`src/rtl/updown_counter_ctrl_pkg.sv`:
```
// Shared definitions for the push-button counter sequencer.
//   state_t   : sequencer states (2-bit encoding)
//   owner_t   : which direction button owns a press/repeat
//   RGB_*     : status LED colours packed as {R,G,B}
//   state_rgb : maps a state to its LED colour
package updown_counter_ctrl_pkg;

    typedef enum logic [1:0] {
        ST_OFF    = 2'd0,
        ST_IDLE   = 2'd1,
        ST_PRESS  = 2'd2,
        ST_REPEAT = 2'd3
    } state_t;

    typedef enum logic {
        OWN_UP = 1'b0,
        OWN_DN = 1'b1
    } owner_t;

    localparam logic [2:0] RGB_OFF    = 3'b100;
    localparam logic [2:0] RGB_IDLE   = 3'b010;
    localparam logic [2:0] RGB_PRESS  = 3'b001;
    localparam logic [2:0] RGB_REPEAT = 3'b011;

    function automatic logic [2:0] state_rgb(input state_t s);
        logic [2:0] colour;
        case (s)
            ST_OFF:    colour = RGB_OFF;
            ST_IDLE:   colour = RGB_IDLE;
            ST_PRESS:  colour = RGB_PRESS;
            default:   colour = RGB_REPEAT;
        endcase
        return colour;
    endfunction

endpackage

```
`src/rtl/updown_counter_ctrl_btn_edge.sv`:
```
// Rising-edge detector for one debounced button level.
//   clk   : system clock
//   rst_n : asynchronous active-low reset (clears the history register)
//   level : debounced, synchronised button level
//   rise  : high for the cycle where level is high and was low last cycle
// The history register updates every cycle regardless of sequencer state,
// so a button already held when the sequencer wakes up never produces a rise.
module btn_edge (
    input  logic clk,
    input  logic rst_n,
    input  logic level,
    output logic rise
);

    logic level_q;

    // One-cycle history of the button level.
    always_ff @(posedge clk or negedge rst_n) begin
        if (!rst_n) begin
            level_q <= 1'b0;
        end else begin
            level_q <= level;
        end
    end

    assign rise = level & ~level_q;

endmodule

```
`src/rtl/updown_counter_ctrl.sv`:
```
// Push-button sequencer for the board counter.
// Turns debounced UP/DOWN/CLEAR buttons into single steps or auto-repeat
// steps paced by TICK, and drives the RGB status LED from the state.
//   CLK, RST_N          : sole clock, asynchronous active-low reset
//   ON                  : enable switch, low forces OFF and clears the count
//   TICK                : one-cycle repeat-rate enable from the slow divider
//   BTN_UP/BTN_DN/BTN_CLR : debounced button levels, high = pressed
//   CNT                 : counter value, wraps modulo 2**WIDTH
//   WRAP                : one-cycle pulse after a wrapping step
//   R, G, B             : status LED (OFF=R, IDLE=G, PRESS=B, REPEAT=G+B)
module updown_counter_ctrl
    import updown_counter_ctrl_pkg::*;
#(
    parameter int WIDTH      = 3,
    parameter int HOLD_TICKS = 4
) (
    input  logic             CLK,
    input  logic             RST_N,
    input  logic             ON,
    input  logic             TICK,
    input  logic             BTN_UP,
    input  logic             BTN_DN,
    input  logic             BTN_CLR,
    output logic [WIDTH-1:0] CNT,
    output logic             WRAP,
    output logic             R,
    output logic             G,
    output logic             B
);

    localparam int HOLD_W = $clog2(HOLD_TICKS + 1);
    localparam logic [HOLD_W-1:0] HOLD_LAST = HOLD_W'(HOLD_TICKS - 1);
    localparam logic [WIDTH-1:0]  CNT_MAX   = '1;

    logic rise_up, rise_dn, rise_clr;

    state_t             state, state_next;
    owner_t             owner, owner_next;
    logic [HOLD_W-1:0]  hold_cnt, hold_next;
    logic [WIDTH-1:0]   cnt_q, cnt_next;
    logic               wrap_q, wrap_next;
    logic               owner_held;
    logic               do_step;
    logic               step_up;

    btn_edge u_edge_up  (.clk(CLK), .rst_n(RST_N), .level(BTN_UP),  .rise(rise_up));
    btn_edge u_edge_dn  (.clk(CLK), .rst_n(RST_N), .level(BTN_DN),  .rise(rise_dn));
    btn_edge u_edge_clr (.clk(CLK), .rst_n(RST_N), .level(BTN_CLR), .rise(rise_clr));

    // State register together with the counter, wrap flag, owner and hold count,
    // so every output changes on the same edge that samples the button or TICK.
    always_ff @(posedge CLK or negedge RST_N) begin
        if (!RST_N) begin
            state    <= ST_OFF;
            owner    <= OWN_UP;
            hold_cnt <= '0;
            cnt_q    <= '0;
            wrap_q   <= 1'b0;
        end else begin
            state    <= state_next;
            owner    <= owner_next;
            hold_cnt <= hold_next;
            cnt_q    <= cnt_next;
            wrap_q   <= wrap_next;
        end
    end

    // Next-state logic. Priority: ON low, wake from OFF, CLEAR rise, then the
    // per-state stepping rules. A held CLEAR blocks new presses and TICK steps.
    // Only the owning button is looked at once a press is in progress.
    always_comb begin
        state_next = state;
        owner_next = owner;
        hold_next  = hold_cnt;
        cnt_next   = cnt_q;
        wrap_next  = 1'b0;
        do_step    = 1'b0;
        step_up    = 1'b0;
        owner_held = (owner == OWN_UP) ? BTN_UP : BTN_DN;

        if (!ON) begin
            state_next = ST_OFF;
            cnt_next   = '0;
            hold_next  = '0;
        end else if (state == ST_OFF) begin
            state_next = ST_IDLE;
        end else if (rise_clr) begin
            state_next = ST_IDLE;
            cnt_next   = '0;
            hold_next  = '0;
        end else begin
            case (state)
                ST_IDLE: begin
                    if (!BTN_CLR && (rise_up ^ rise_dn)) begin
                        do_step    = 1'b1;
                        step_up    = rise_up;
                        owner_next = rise_up ? OWN_UP : OWN_DN;
                        hold_next  = '0;
                        state_next = ST_PRESS;
                    end
                end
                ST_PRESS: begin
                    if (!owner_held) begin
                        state_next = ST_IDLE;
                    end else if (TICK && !BTN_CLR) begin
                        if (hold_cnt == HOLD_LAST) begin
                            do_step    = 1'b1;
                            step_up    = (owner == OWN_UP);
                            state_next = ST_REPEAT;
                        end else begin
                            hold_next = hold_cnt + 1'b1;
                        end
                    end
                end
                ST_REPEAT: begin
                    if (!owner_held) begin
                        state_next = ST_IDLE;
                    end else if (TICK && !BTN_CLR) begin
                        do_step = 1'b1;
                        step_up = (owner == OWN_UP);
                    end
                end
                default: begin
                    state_next = ST_OFF;
                end
            endcase
        end

        // The wrap flag is judged on the value being stepped away from.
        if (do_step) begin
            if (step_up) begin
                cnt_next  = cnt_q + 1'b1;
                wrap_next = (cnt_q == CNT_MAX);
            end else begin
                cnt_next  = cnt_q - 1'b1;
                wrap_next = (cnt_q == '0);
            end
        end
    end

    // Output decode: the LED colour is a pure function of the state register.
    always_comb begin
        {R, G, B} = state_rgb(state);
    end

    assign CNT  = cnt_q;
    assign WRAP = wrap_q;

endmodule

```
`config.mk`:
```
export PLATFORM = ihp-sg13g2
export DESIGN_NAME = updown_counter_ctrl
export DESIGN_NICKNAME = d
export VERILOG_FILES = /design/src/rtl/updown_counter_ctrl_pkg.sv /design/src/rtl/updown_counter_ctrl_btn_edge.sv /design/src/rtl/updown_counter_ctrl.sv
export SDC_FILE = /design/constraint.sdc
export NUM_CORES = 1
export LEC_CHECK = 0
export BUFFER_PORTS_ARGS = -buffer_cell sg13g2_buf_4
export CAP_MARGIN = 20
export CORE_AREA = 18 18 81 84
export DETAILED_ROUTE_END_ITERATION = 12
export DIE_AREA = 0 0 99 102
export GPL_TIMING_DRIVEN = 0
export MAX_ROUTING_LAYER = Metal4
export PLACE_DENSITY = 0.51
export SYNTH_ARGS = -nofsm -noshare
export SYNTH_HDL_FRONTEND = slang
export SYNTH_SLANG_ARGS = --single-unit
```
`constraint.sdc`:
```
create_clock -name CLK -period 2.79 [get_ports CLK]
set_input_delay 0.279 -clock CLK [delete_from_list [all_inputs] [get_ports CLK]]
set_output_delay 0.279 -clock CLK [all_outputs]
set_load 0.05 [all_outputs]
```
After elaboration in Yosys (flattened, before gate mapping)

Cells that the tools add are included.

Word-level logic and storage cells: 94
Bits in registers: 13
Output and inout port bits: 7

Mux-type cells: 47
Reduce and logical (&&, ||, !) cells: 9
$add $sub $neg: 3
Bitwise operators: 10
Equal/unequal tests: 17

Operator list:

| operator              | number |
|---|---|
| $mux W3               | 12 |
| $mux W1               | 22 |
| $mux W2               | 8 |
| $ne A4 B4 Y1 const B  | 4 |
| $ne A6 B6 Y1 const B  | 2 |
| $ne A5 B5 Y1 const B  | 2 |
| $pmux W3 S3           | 1 |
| $add A3 B1 Y3 const B | 2 |
| $not A1 Y1            | 6 |
| $pmux W1 S3           | 2 |
| $pmux W2 S3           | 1 |
| $pmux W3 S2           | 1 |
| $reduce_and A6 Y1     | 1 |
| $reduce_and A5 Y1     | 1 |
| $eq A2 B2 Y1 const B  | 2 |
| $ne A4 B1 Y1 const B  | 1 |
| $reduce_and A4 Y1     | 1 |
| $and A1 B1 Y1         | 3 |
| $eq A3 B2 Y1 const B  | 1 |
| $eq A3 B3 Y1 const B  | 1 |
| $logic_not A3 Y1      | 1 |
| $ne A3 B1 Y1 const B  | 1 |
| $ne A3 B3 Y1 const B  | 1 |
| $sub A3 B1 Y3 const B | 1 |
| 7 further kinds       | 8 |

Depth between registers and ports, before layout

Gate-level depths: netlist of run 1.

Depth in word-level cells: 11
Depth in mapped cells: 6
Mapped depth without buffers: 6

Cells and area by module

A second synthesis of run 1 with hierarchy kept.

Cells, all modules: 82
Area total of the unflattened synthesis: 1355.3 µm²

Modules (own cells, without submodules):

| module              | instances | seq. area each (µm²) | area an instance (µm²) | cells each |
|---|---|---|---|---|
| updown_counter_ctrl | 1         | 489.9                | 1170.3                 | 76 |
| btn_edge            | 3         | 49.0                 | 61.7                   | 2 |

Worst setup path after synthesis of run 1

OpenSTA, ideal clock, no wires.

Path type: register to register
From: reg state[1]
To: reg cnt_q[1] (netlist: CNT[1])
Setup slack: 1479 ps
Clock period less this slack: 1311 ps
Stages on the path, launching flop included: 6
Required time: 2671 ps
Library setup time: 119 ps
Data arrival time: 1191 ps
Buffers on the path: 0
Cells stage by stage: dfrbpq_1 nor2_1 nand2b_1 and3_1 a21o_1 a21o_1

Longest elaborated chain between the ends: 7
Elaborated cells between the ends (all ways): 17

Ends and longest elaborated chain:

| item                                                          | line                      | source |
|---|---|---|
| from (decl)                                                   | updown_counter_ctrl.sv:37 | `state_t state, state_next;` |
| from (signal assigned)                                        | updown_counter_ctrl.sv:60 | `state <= state_next;` |
| $eq A2 B2 Y1 / $eq A2 B1 Y1 (equally long branches)           | updown_counter_ctrl.sv:92 | `case (state)` |
| $pmux W1 S3                                                   | updown_counter_ctrl.sv:92 |  |
| $mux W1                                                       | updown_counter_ctrl.sv:87 | `end else if (rise_clr) begin` |
| $mux W1                                                       | updown_counter_ctrl.sv:85 | `end else if (state == ST_OFF) begin` |
| $mux W1                                                       | updown_counter_ctrl.sv:81 | `if (!ON) begin` |
| $ne A3 B3 Y1 (no line), or another cell as far along          | --                        |  |
| $reduce_and A2 Y1 (no line) / $mux W3 (equally long branches) | --                        |  |
| to (signal assigned)                                          | updown_counter_ctrl.sv:63 | `cnt_q <= cnt_next;` |
| to (decl)                                                     | updown_counter_ctrl.sv:40 | `logic [WIDTH-1:0] cnt_q, cnt_next;` |

Parallel ways exist; a longest one is shown, timed or not.
A chain may end at the register's enable or synchronous reset.

Worst setup path in the final report of run 1

From: reg owner
To: reg cnt_q[1] (netlist: CNT[1])

Longest elaborated chain between the ends: 10
Elaborated cells between the ends (all ways): 22

Ends and longest elaborated chain:

| item                   | line                                                   | source |
|---|---|---|
| from (decl)            | updown_counter_ctrl.sv:38                              | `owner_t owner, owner_next;` |
| from (signal assigned) | updown_counter_ctrl.sv:61                              | `owner <= owner_next;` |
| $not A1 Y1             | updown_counter_ctrl.sv:108, updown_counter_ctrl.sv:120 |  |
| $mux W1                | updown_counter_ctrl.sv:106                             | `if (hold_cnt == HOLD_LAST) begin` |
| $mux W1                | updown_counter_ctrl.sv:105                             | `end else if (TICK && !BTN_CLR) begin` |
| $mux W1                | updown_counter_ctrl.sv:103                             | `if (!owner_held) begin` |
| $pmux W1 S3            | updown_counter_ctrl.sv:92                              |  |
| $mux W1                | updown_counter_ctrl.sv:87                              |  |
| $mux W1                | updown_counter_ctrl.sv:85                              |  |
| $mux W1                | updown_counter_ctrl.sv:81                              |  |
| $mux W3                | updown_counter_ctrl.sv:131                             | `if (step_up) begin` |
| $mux W3                | updown_counter_ctrl.sv:130                             | `if (do_step) begin` |

Parallel ways exist; a longest one is shown, timed or not.

==> results.cfg, run 1 <==
[logic_synthesis]
synth_top_cell_area_share_pct = 48.62
ys_ff_latch = 13
syn_area_um2 = 1310
syn_inst = 80
yosys.area.top_type = dfrbpq_1
synth_fp_nets = 87
synthTopCellsByArea = dfrbpq_1 49%, mux2_1 5.5%, nor2_1 4.4%
ys_seq_area_share_pct = 48.62
postSynthAreaPerCell_um2 = 16.37
synth.distinct_cells = 21
yosys_warnings = 1

[drt]
wl_metal2_mm = 1.216
detail-route-antenna-nets = 0
drc = 0
dr_wl_metal4_um = 53
dr.pass1.iters = 4
drt_iter0_markers = 42
wire_per_inst_um = 22.99
num_vias = 603
dr_wl_metal3_mm = 1.029
routed_wl_mm = 2.299
avgViaCountPerCell = 6.030

[sta]
fmax_mhz = 846.8
max_slew_margin_pct = 89.46
finalCriticalPeriod_ns = 1.181
drv_fanout = 0
layout_setup_ws_ns = 1.609
setup_viol = 0
finClkSkew_ns = 0.01113
fin_crit_sh_pct = 42.33
rsz0062_at_grt = false
slew_viol_final = 0
worst_pin_slew_ns = 0.2643
hold_violations = 0
tns_ns = 0

[critical_path]
cpPeakStageDelay_ns = 0.22
crit_path_end_kind = register
start_kind = register
r2r_slack_ns = 1.61
worstPathCellList = mux2_1 > and4_1 > a22oi_1 > nand2b_2 > nor3_1 > a21o_1
crit_end = CNT[1]
slowest_stage = dfrbpq_1
required_ns = 2.85
cp_max_fo = 4
critPathKind = register to register
r2r_cells = 6
timing.rr.end = CNT[1]
arrival_ns = 1.24
cp-startpoint = owner
timing.rr.start = owner

[floorplanning]
nWellTaps = 0
die_area_um2 = 10100
start_util_pct = 32.67
core_area_um2 = 4010
dieWidth_um = 99
ios = 14
num_rows = 17
die_h_um = 102

[grt]
grt.total_usage_pct = 4.881
grt_pass1_wl_mm = 3.952
grt_max_degree = 9
grt_pass1_vias = 645
antenna_found_initial = 0
grt_overflow = 0

[placed_design]
io_buffer_count = 13
pre_cts_ws_ns = 1.508
dp_hpwl_mm = 1.776
place_congestion = 0.5594

[power]
finalPower_mw = 0.3874
ir_drop_v = 0.0007882
leakage_nw = 159.4
p_per_area_nw_per_um2 = 249.4

[final_layout]
drive_above_1_share_pct = 18.00
diodes = 0
layout_common_cells = 13 x dfrbpq_1, 13 x buf_4, 8 x nor2_1
area_growth_syn_to_layout_pct = 18.56
nNetsFinal = 108

[cts]
cts_sinks = 13
cts_root_buf = buf_2
cts_setup_buffers = 0
h-tree-depth = 1
cts.path.max_buffers = 2
cts_made_buffers = 3
postCtsHoldBufs = 0
cts_tree = built
clk_pin_slew_ns = 0.09
clkLatencyLatePin_ns = 0.18
cts-resized-gates = 0

[worst_hold_path]
hp-class = input port to register

[run_status]
outcome = finished clean

[job]
cap_viol_max_count = 0
-- cell type report --
cell class | instances | area, um^2
fillers | 265 | 2457
multi-input cells | 63 | 651.4
flip-flops and latches | 13 | 636.9
repair buffers | 16 | 210.5
clock buffers | 3 | 27.22
inverters | 4 | 21.77
clock inverters | 1 | 5.443
-- report_power, final --
| group | switching, mW | internal, mW |
|---|---|---|
| sequential | 0.00663 | 0.260 |
| combinational | 0.0290 | 0.0270 |
| clock | 0.0418 | 0.0228 |
| total | 0.0774 | 0.310 |
-- through the flow --
step           area [um^2]  hold slack, ns  utilization [%]  cells
4_1_cts               1553          0.1785            38.73    100
3_5_place_dp          1520          0.2724            37.92     96
6_report              1553          0.1795            38.73    100
3_3_place_gp          1499          0.2718            37.38     93
5_1_grt               1553          0.1601            38.73    100
2_1_floorplan         1310          0.2541                -     80
-- registers in the layout, indices dropped and copies added, names as in the netlist --
signal	cells
state	2
u_edge_up.level_q	1
CNT	3
u_edge_dn.level_q	1
u_edge_clr.level_q	1
owner	1
hold_cnt	3
WRAP	1
-- cells in the mapped netlist --
library cell  count
nand2b_1          6
o21ai_1           6
nand3b_1          1
mux2_2            1
nor2b_1           4
nand4_1           2
inv_1             4
dfrbpq_1         13
nor2_1            8
xor2_1            1
a22oi_1           4
xnor2_1           2
nand2_1           7
a21o_1            4
nand2b_2          1
and2_1            2
a21oi_1           4
mux2_1            4
and3_1            1
nor3_1            4
and4_1            1
-- how the worst min path moves through the flow --
| stage | slack, ns | cells after the start | to | start |
|---|---|---|---|---|
| floorplan | 0.25 | 1 | hold_cnt[2] | hold_cnt[2] |
| global placement | 0.27 | 1 | hold_cnt[2] | hold_cnt[2] |
| detailed placement | 0.27 | 1 | hold_cnt[2] | hold_cnt[2] |
| CTS | 0.18 | 1 | u_edge_dn.level_q | BTN_DN |
| global route | 0.16 | 1 | u_edge_dn.level_q | BTN_DN |
| finish | 0.18 | 1 | u_edge_dn.level_q | BTN_DN |
-- critical path: cells and delay by family (launching register included) --
kind | cells | cell delay [ns]
multiplexers | 1 | 0.16
AO/OA/AOI/OAI | 2 | 0.20
AND/OR/NAND/NOR | 3 | 0.49
flip-flops | 1 | 0.22
-- layer usage --
layer   global-route usage, %  part of all wire [%]
Metal2                  9.168                    53
Metal5                      -                     0
Metal4                      0                   2.3
Metal3                  5.351                    45
-- logic make-up (layout without fill, tap and decap cells) --
group | after synthesis | in the layout | share of synthesized area [%]
buffers and inverters | 4 | 24 | 1.662
DFF | 13 | 13 | 48.62
and+or+nand+nor | 37 | 37 | 25.21
xor gates and xnor gates | 3 | 3 | 3.324
AOI/OAI and AO/OA | 18 | 18 | 14.12
muxes | 5 | 5 | 7.065
No activity file was read; power rests on OpenSTA's default activity.
==> run 2: changes to the inputs <==
--- a/config.mk
+++ b/config.mk
@@ -5,6 +5,7 @@
 export SDC_FILE = /design/constraint.sdc
 export NUM_CORES = 1
 export LEC_CHECK = 0
+export ABC_AREA = 1
 export BUFFER_PORTS_ARGS = -buffer_cell sg13g2_buf_4
 export CAP_MARGIN = 20
 export CORE_AREA = 18 18 81 84
@@ -12,7 +13,7 @@
 export DIE_AREA = 0 0 99 102
 export GPL_TIMING_DRIVEN = 0
 export MAX_ROUTING_LAYER = Metal4
-export PLACE_DENSITY = 0.51
+export PLACE_DENSITY = 0.54
 export SYNTH_ARGS = -nofsm -noshare
 export SYNTH_HDL_FRONTEND = slang
 export SYNTH_SLANG_ARGS = --single-unit
==> constraint.sdc (replaced) <==
create_clock -name CLK -period 1.08 [get_ports CLK]
set_input_delay 0.108 -clock CLK [delete_from_list [all_inputs] [get_ports CLK]]
set_output_delay 0.108 -clock CLK [all_outputs]
set_load 0.05 [all_outputs]
==> results.cfg, run 2 <==
[drt]
drc = 0
detail-route-antenna-nets = 0
avgViaCountPerCell = 5.833
routed_wl_mm = 2.634
num_vias = 770
drt_iter0_markers = 42
wire_per_inst_um = 19.95
dr.pass1.iters = 4

[placed_design]
pre_cts_ws_ns = -0.04338
dp_hpwl_mm = 1.881
io_buffer_count = 13
place_congestion = 0.5615

[grt]
grt.total_usage_pct = 5.198
grt_pass1_vias = 718
antenna_found_initial = 0
grt_pass1_wl_mm = 4.161
grt_overflow = 0
grt_max_degree = 9
busiest_layer = Metal2
grtUsagemetal2_pct = 9.544
use_metal4_pct = 0
gr-usage-metal3_pct = 5.871

[cts]
clkLatencyLatePin_ns = 0.18
cts_tree = built
cts_sinks = 13
cts.path.max_buffers = 2
cts_made_buffers = 3
cts_root_buf = buf_2
clk_pin_slew_ns = 0.08
h-tree-depth = 1

[floorplanning]
die_area_um2 = 10100
dieWidth_um = 99
nWellTaps = 0
ios = 14
start_util_pct = 34.12
core_area_um2 = 4010
die_h_um = 102
num_rows = 17

[run_status]
violations = negative setup slack
outcome = complete, but fails checks

[power]
finalPower_mw = 1.393
leakage_nw = 147.9
ir_drop_v = 0.005005
p_per_area_nw_per_um2 = 784.0

[sta]
finClkSkew_ns = 0.002416
fmax_mhz = 912.8
setup_viol = 4
drv_fanout = 0
hold-worst-slack_ns = 0.02150
layout_setup_ws_ns = -0.01558
worst_pin_slew_ns = 0.2323
finalCriticalPeriod_ns = 1.096
hold_violations = 0
slew_viol_final = 0
max_slew_margin_pct = 90.74
tns_ns = -0.03932
fin_crit_sh_pct = 101.4
rsz0062_at_grt = true

[final_layout]
utilization_pct = 44.30
layout_common_cells = 18 x nand2_1, 14 x buf_1, 13 x buf_4
diodes = 0
area_growth_syn_to_layout_pct = 29.84
nNetsFinal = 140
layout_commonest_cell = nand2_1
drive_above_1_share_pct = 31.82

[logic_synthesis]
synth_top_cell_area_share_pct = 46.55
synth.distinct_cells = 20
synth_most_common_cell = nand2_1
syn_inst = 98
synthTopCellsByArea = dfrbpq_1 47%, nand2_1 11%, o21ai_1 6.6%
ys_seq_area_share_pct = 46.55
synth_top_cells_by_count = 21 x nand2_1, 13 x dfrbpq_1, 10 x o21ai_1
postSynthAreaPerCell_um2 = 13.96
syn_area_um2 = 1368
yosys.area.top_type = dfrbpq_1
synth_ff_type = dfrbpq_1
yosys_warnings = 1
ys_ff_latch = 13
synth_fp_nets = 105

[critical_path]
crit_path_end_kind = register
critPathKind = register to register
cp_common_cell = a21oi_1
cpPeakStageDelay_ns = 0.21
cp_max_fo = 3
timing.rr.start = owner
worstPathCellList = inv_1 > o21ai_1 > a21oi_1 > nand2_1 > nand4_1 > buf_1 > a21oi_1 > nor2_1
r2r_cells = 8
r2r_slack_ns = -0.02
slowest_stage = dfrbpq_2
arrival_ns = 1.17
required_ns = 1.15
timing.rr.end = hold_cnt[1]
start_kind = register

[worst_hold_path]
holdPathEnd = u_edge_clr.level_q
min_from = BTN_CLR
min_path_cells = 1
hp-class = input port to register

[job]
cap_viol_max_count = 0
## run 2: final cells by class
| cell class | instances | area, um^2 |
|---|---|---|
| multi-input cells | 74 | 702.2 |
| clock inverters | 1 | 5.443 |
| clock buffers | 3 | 27.22 |
| fillers | 257 | 2234 |
| inverters | 11 | 63.50 |
| repair buffers | 30 | 332.0 |
| flip-flops and latches | 13 | 645.9 |
## run 2: report_power, final
group	total [mW]	switching (mW)	internal, mW
combinational	0.424	0.252	0.171
sequential	0.805	0.0405	0.764
clock	0.164	0.105	0.0589
total	1.39	0.398	0.995
## run 2: cells by family after synthesis
kind of cell | Yosys count | synth area share (%)
XOR/XNOR | 1 | 1.061
AO/OA/AOI/OAI | 21 | 14.72
AND/OR/NAND/NOR | 52 | 33.02
buffers and inverters | 11 | 4.642
flip-flops | 13 | 46.55
## run 2: worst max path at each step
stage | from | endpoint | depth (start not counted) | slack [ns]
detailed placement | hold_cnt[0] | CNT[2] | 11 | -0.04
floorplan | state[0] | CNT[2] | 8 | -0.01
global placement | hold_cnt[0] | CNT[2] | 11 | -0.03
global route | owner | hold_cnt[0] | 8 | -0.15
CTS | owner | hold_cnt[0] | 8 | 0.007
finish | owner | hold_cnt[1] | 8 | -0.02
## run 2: critical path: cells and delay by family, from the launching register on
| kind | cells | cell delay, ns |
|---|---|---|
| buf+inv | 2 | 0.14 |
| flops | 1 | 0.21 |
| simple gates | 3 | 0.23 |
| compound gates | 3 | 0.40 |
## run 2: metrics by stage
step	cells	cell area, um^2
6_report	132	1776
5_1_grt	132	1776
2_1_floorplan	98	1375
3_3_place_gp	111	1564
4_1_cts	125	1678
3_5_place_dp	113	1579
## run 2: timing repair
action | 4_1_cts | 5_1_grt
gates resized for setup | 3 | 8
setup endpoints to repair | 3 | 7
hold buffers | 0 | 2
endpoints found under the hold margin | 0 | 2
setup buffers | 8 | 5
pin swaps | 2 | 8
## run 2: metal layers
layer	routed length, um	vias to the layer above
Metal5	0	-
Metal4	130	0
Metal3	1112	27
Metal2	1392	338
Metal1	-	405
==> run 3: changes to the inputs <==
--- a/config.mk
+++ b/config.mk
@@ -7,8 +7,8 @@
 export LEC_CHECK = 0
 export ABC_AREA = 1
 export BUFFER_PORTS_ARGS = -buffer_cell sg13g2_buf_4
-export CAP_MARGIN = 20
 export CORE_AREA = 18 18 81 84
+export CTS_BUF_LIST = sg13g2_buf_4
 export DETAILED_ROUTE_END_ITERATION = 12
 export DIE_AREA = 0 0 99 102
 export GPL_TIMING_DRIVEN = 0
==> results.cfg, run 3 (synthesis results as in run 2) <==
[critical_path]
required_ns = 1.14
r2r_slack_ns = -0.0004
timing.rr.end = CNT[2]
worstPathCellList = nor2b_2 > nand4_1 > nand2_2 > nand3_1 > a21oi_2 > or2_1 > nand2_1 > nand2_1
r2r_cells = 8
start_kind = register
cp-startpoint = state[0]
timing.rr.start = state[0]
cp_max_fo = 6
slowest_stage = dfrbpq_2
arrival_ns = 1.14
cp_common_cell = nand2_1
crit_path_end_kind = register
cpPeakStageDelay_ns = 0.22
critPathKind = register to register

[floorplanning]
dieWidth_um = 99
nWellTaps = 0
die_area_um2 = 10100
die_h_um = 102
ios = 14
start_util_pct = 34.12
num_rows = 17
core_area_um2 = 4010

[drt]
detail-route-antenna-nets = 0
avgViaCountPerCell = 5.667
drt_iter0_markers = 34
drc = 0
num_vias = 731
wire_per_inst_um = 19.95
dr.pass1.iters = 4
routed_wl_mm = 2.573

[run_status]
violations = negative setup slack
outcome = complete, but fails checks

[cts]
clk_pin_slew_ns = 0.05
cts.path.max_buffers = 2
h-tree-depth = 1
cts_made_buffers = 3
clkLatencyLatePin_ns = 0.17
cts_root_buf = buf_4
cts_tree = built
cts_sinks = 13

[sta]
fmax_mhz = 925.6
slew_viol_final = 0
finClkSkew_ns = 0.001638
fin_crit_sh_pct = 100.0
setup_viol = 1
hold_violations = 0
drv_fanout = 0
finalCriticalPeriod_ns = 1.080
layout_setup_ws_ns = -0.0004255
worst_pin_slew_ns = 0.2448
max_slew_margin_pct = 90.24
rsz0062_at_grt = true

[grt]
grt_pass1_vias = 710
grt_overflow = 0
grt_pass1_wl_mm = 4.125
grt.total_usage_pct = 5.155
antenna_found_initial = 0
grt_max_degree = 9

[placed_design]
place_congestion = 0.5615
pre_cts_ws_ns = -0.04338
io_buffer_count = 13
dp_hpwl_mm = 1.881

[final_layout]
area_growth_syn_to_layout_pct = 28.51
layout_common_cells = 17 x nand2_1, 16 x buf_4, 13 x buf_1
layout_commonest_cell = nand2_1
diodes = 0
utilization_pct = 43.85
drive_above_1_share_pct = 33.33
nNetsFinal = 137

[power]
p_per_area_nw_per_um2 = 813.9
leakage_nw = 148.7
ir_drop_v = 0.003436

[worst_hold_path]
min_path_cells = 1
holdPathEnd = u_edge_up.level_q
hp-class = input port to register
min_from = BTN_UP

[job]
cap_viol_max_count = 0
[run 3: worst max path at each step]
| stage | cells past startpoint | to | slack, ns |
|---|---|---|---|
| 2_1_floorplan | 8 | CNT[2] | -0.01 |
| 4_1_cts | 11 | CNT[2] | 0.005 |
| 3_3_place_gp | 11 | CNT[2] | -0.03 |
| 3_5_place_dp | 11 | CNT[2] | -0.04 |
| 5_1_grt | 8 | CNT[2] | -0.10 |
| 6_report | 8 | CNT[2] | -0.0004 |
[run 3: what timing repair did]
item                                    CTS  global route
endpoints found under the hold margin     0             0
gates resized for setup                   3             9
setup buffers                             5             7
pin swaps                                 2            10
endpoints found under the setup margin    2             7
hold buffers                              0             0
[run 3: where the power goes]
part | internal [mW] | total [mW] | switching [mW]
combinational | 0.163 | 0.407 | 0.244
sequential | 0.769 | 0.813 | 0.0445
clock | 0.105 | 0.211 | 0.105
[run 3: worst max-delay path, delay by kind of cell, from the launching register on]
family             cells  cell delay, ns
and+or+nand+nor        7            0.64
DFF                    1            0.22
AOI/OAI and AO/OA      1            0.10
[run 3: layer usage]
layer	routed length (um)	GRT usage [%]	vias up
Metal5	0	-	-
Metal1	-	-	395
Metal4	62	0	0
Metal2	1427	9.450	328
Metal3	1084	5.834	8
[run 3: layout make-up]
| class | instances | area, um^2 |
|---|---|---|
| clock inverters | 1 | 5.443 |
| fillers | 259 | 2252 |
| repair buffers | 27 | 292.1 |
| flip-flops and latches | 13 | 644.1 |
| multi-input cells | 74 | 709.4 |
| clock buffers | 3 | 43.55 |
| inverters | 11 | 63.50 |
[run 3: stage by stage]
stage / power, mW / TNS (ns) / hold slack, ns / cells / area, um^2
finish: 1.431 / -0.0004255 / 0.02193 / 129 / 1758
global route: 1.504 / -0.4667 / 0.007010 / 129 / 1758
CTS: 1.404 / 0 / 0.01450 / 122 / 1671
detailed placement: 1.166 / -0.05616 / 0.2067 / 113 / 1579
global placement: 1.162 / -0.03662 / 0.2073 / 111 / 1564
floorplan: 1.047 / -0.01136 / 0.1402 / 98 / 1375
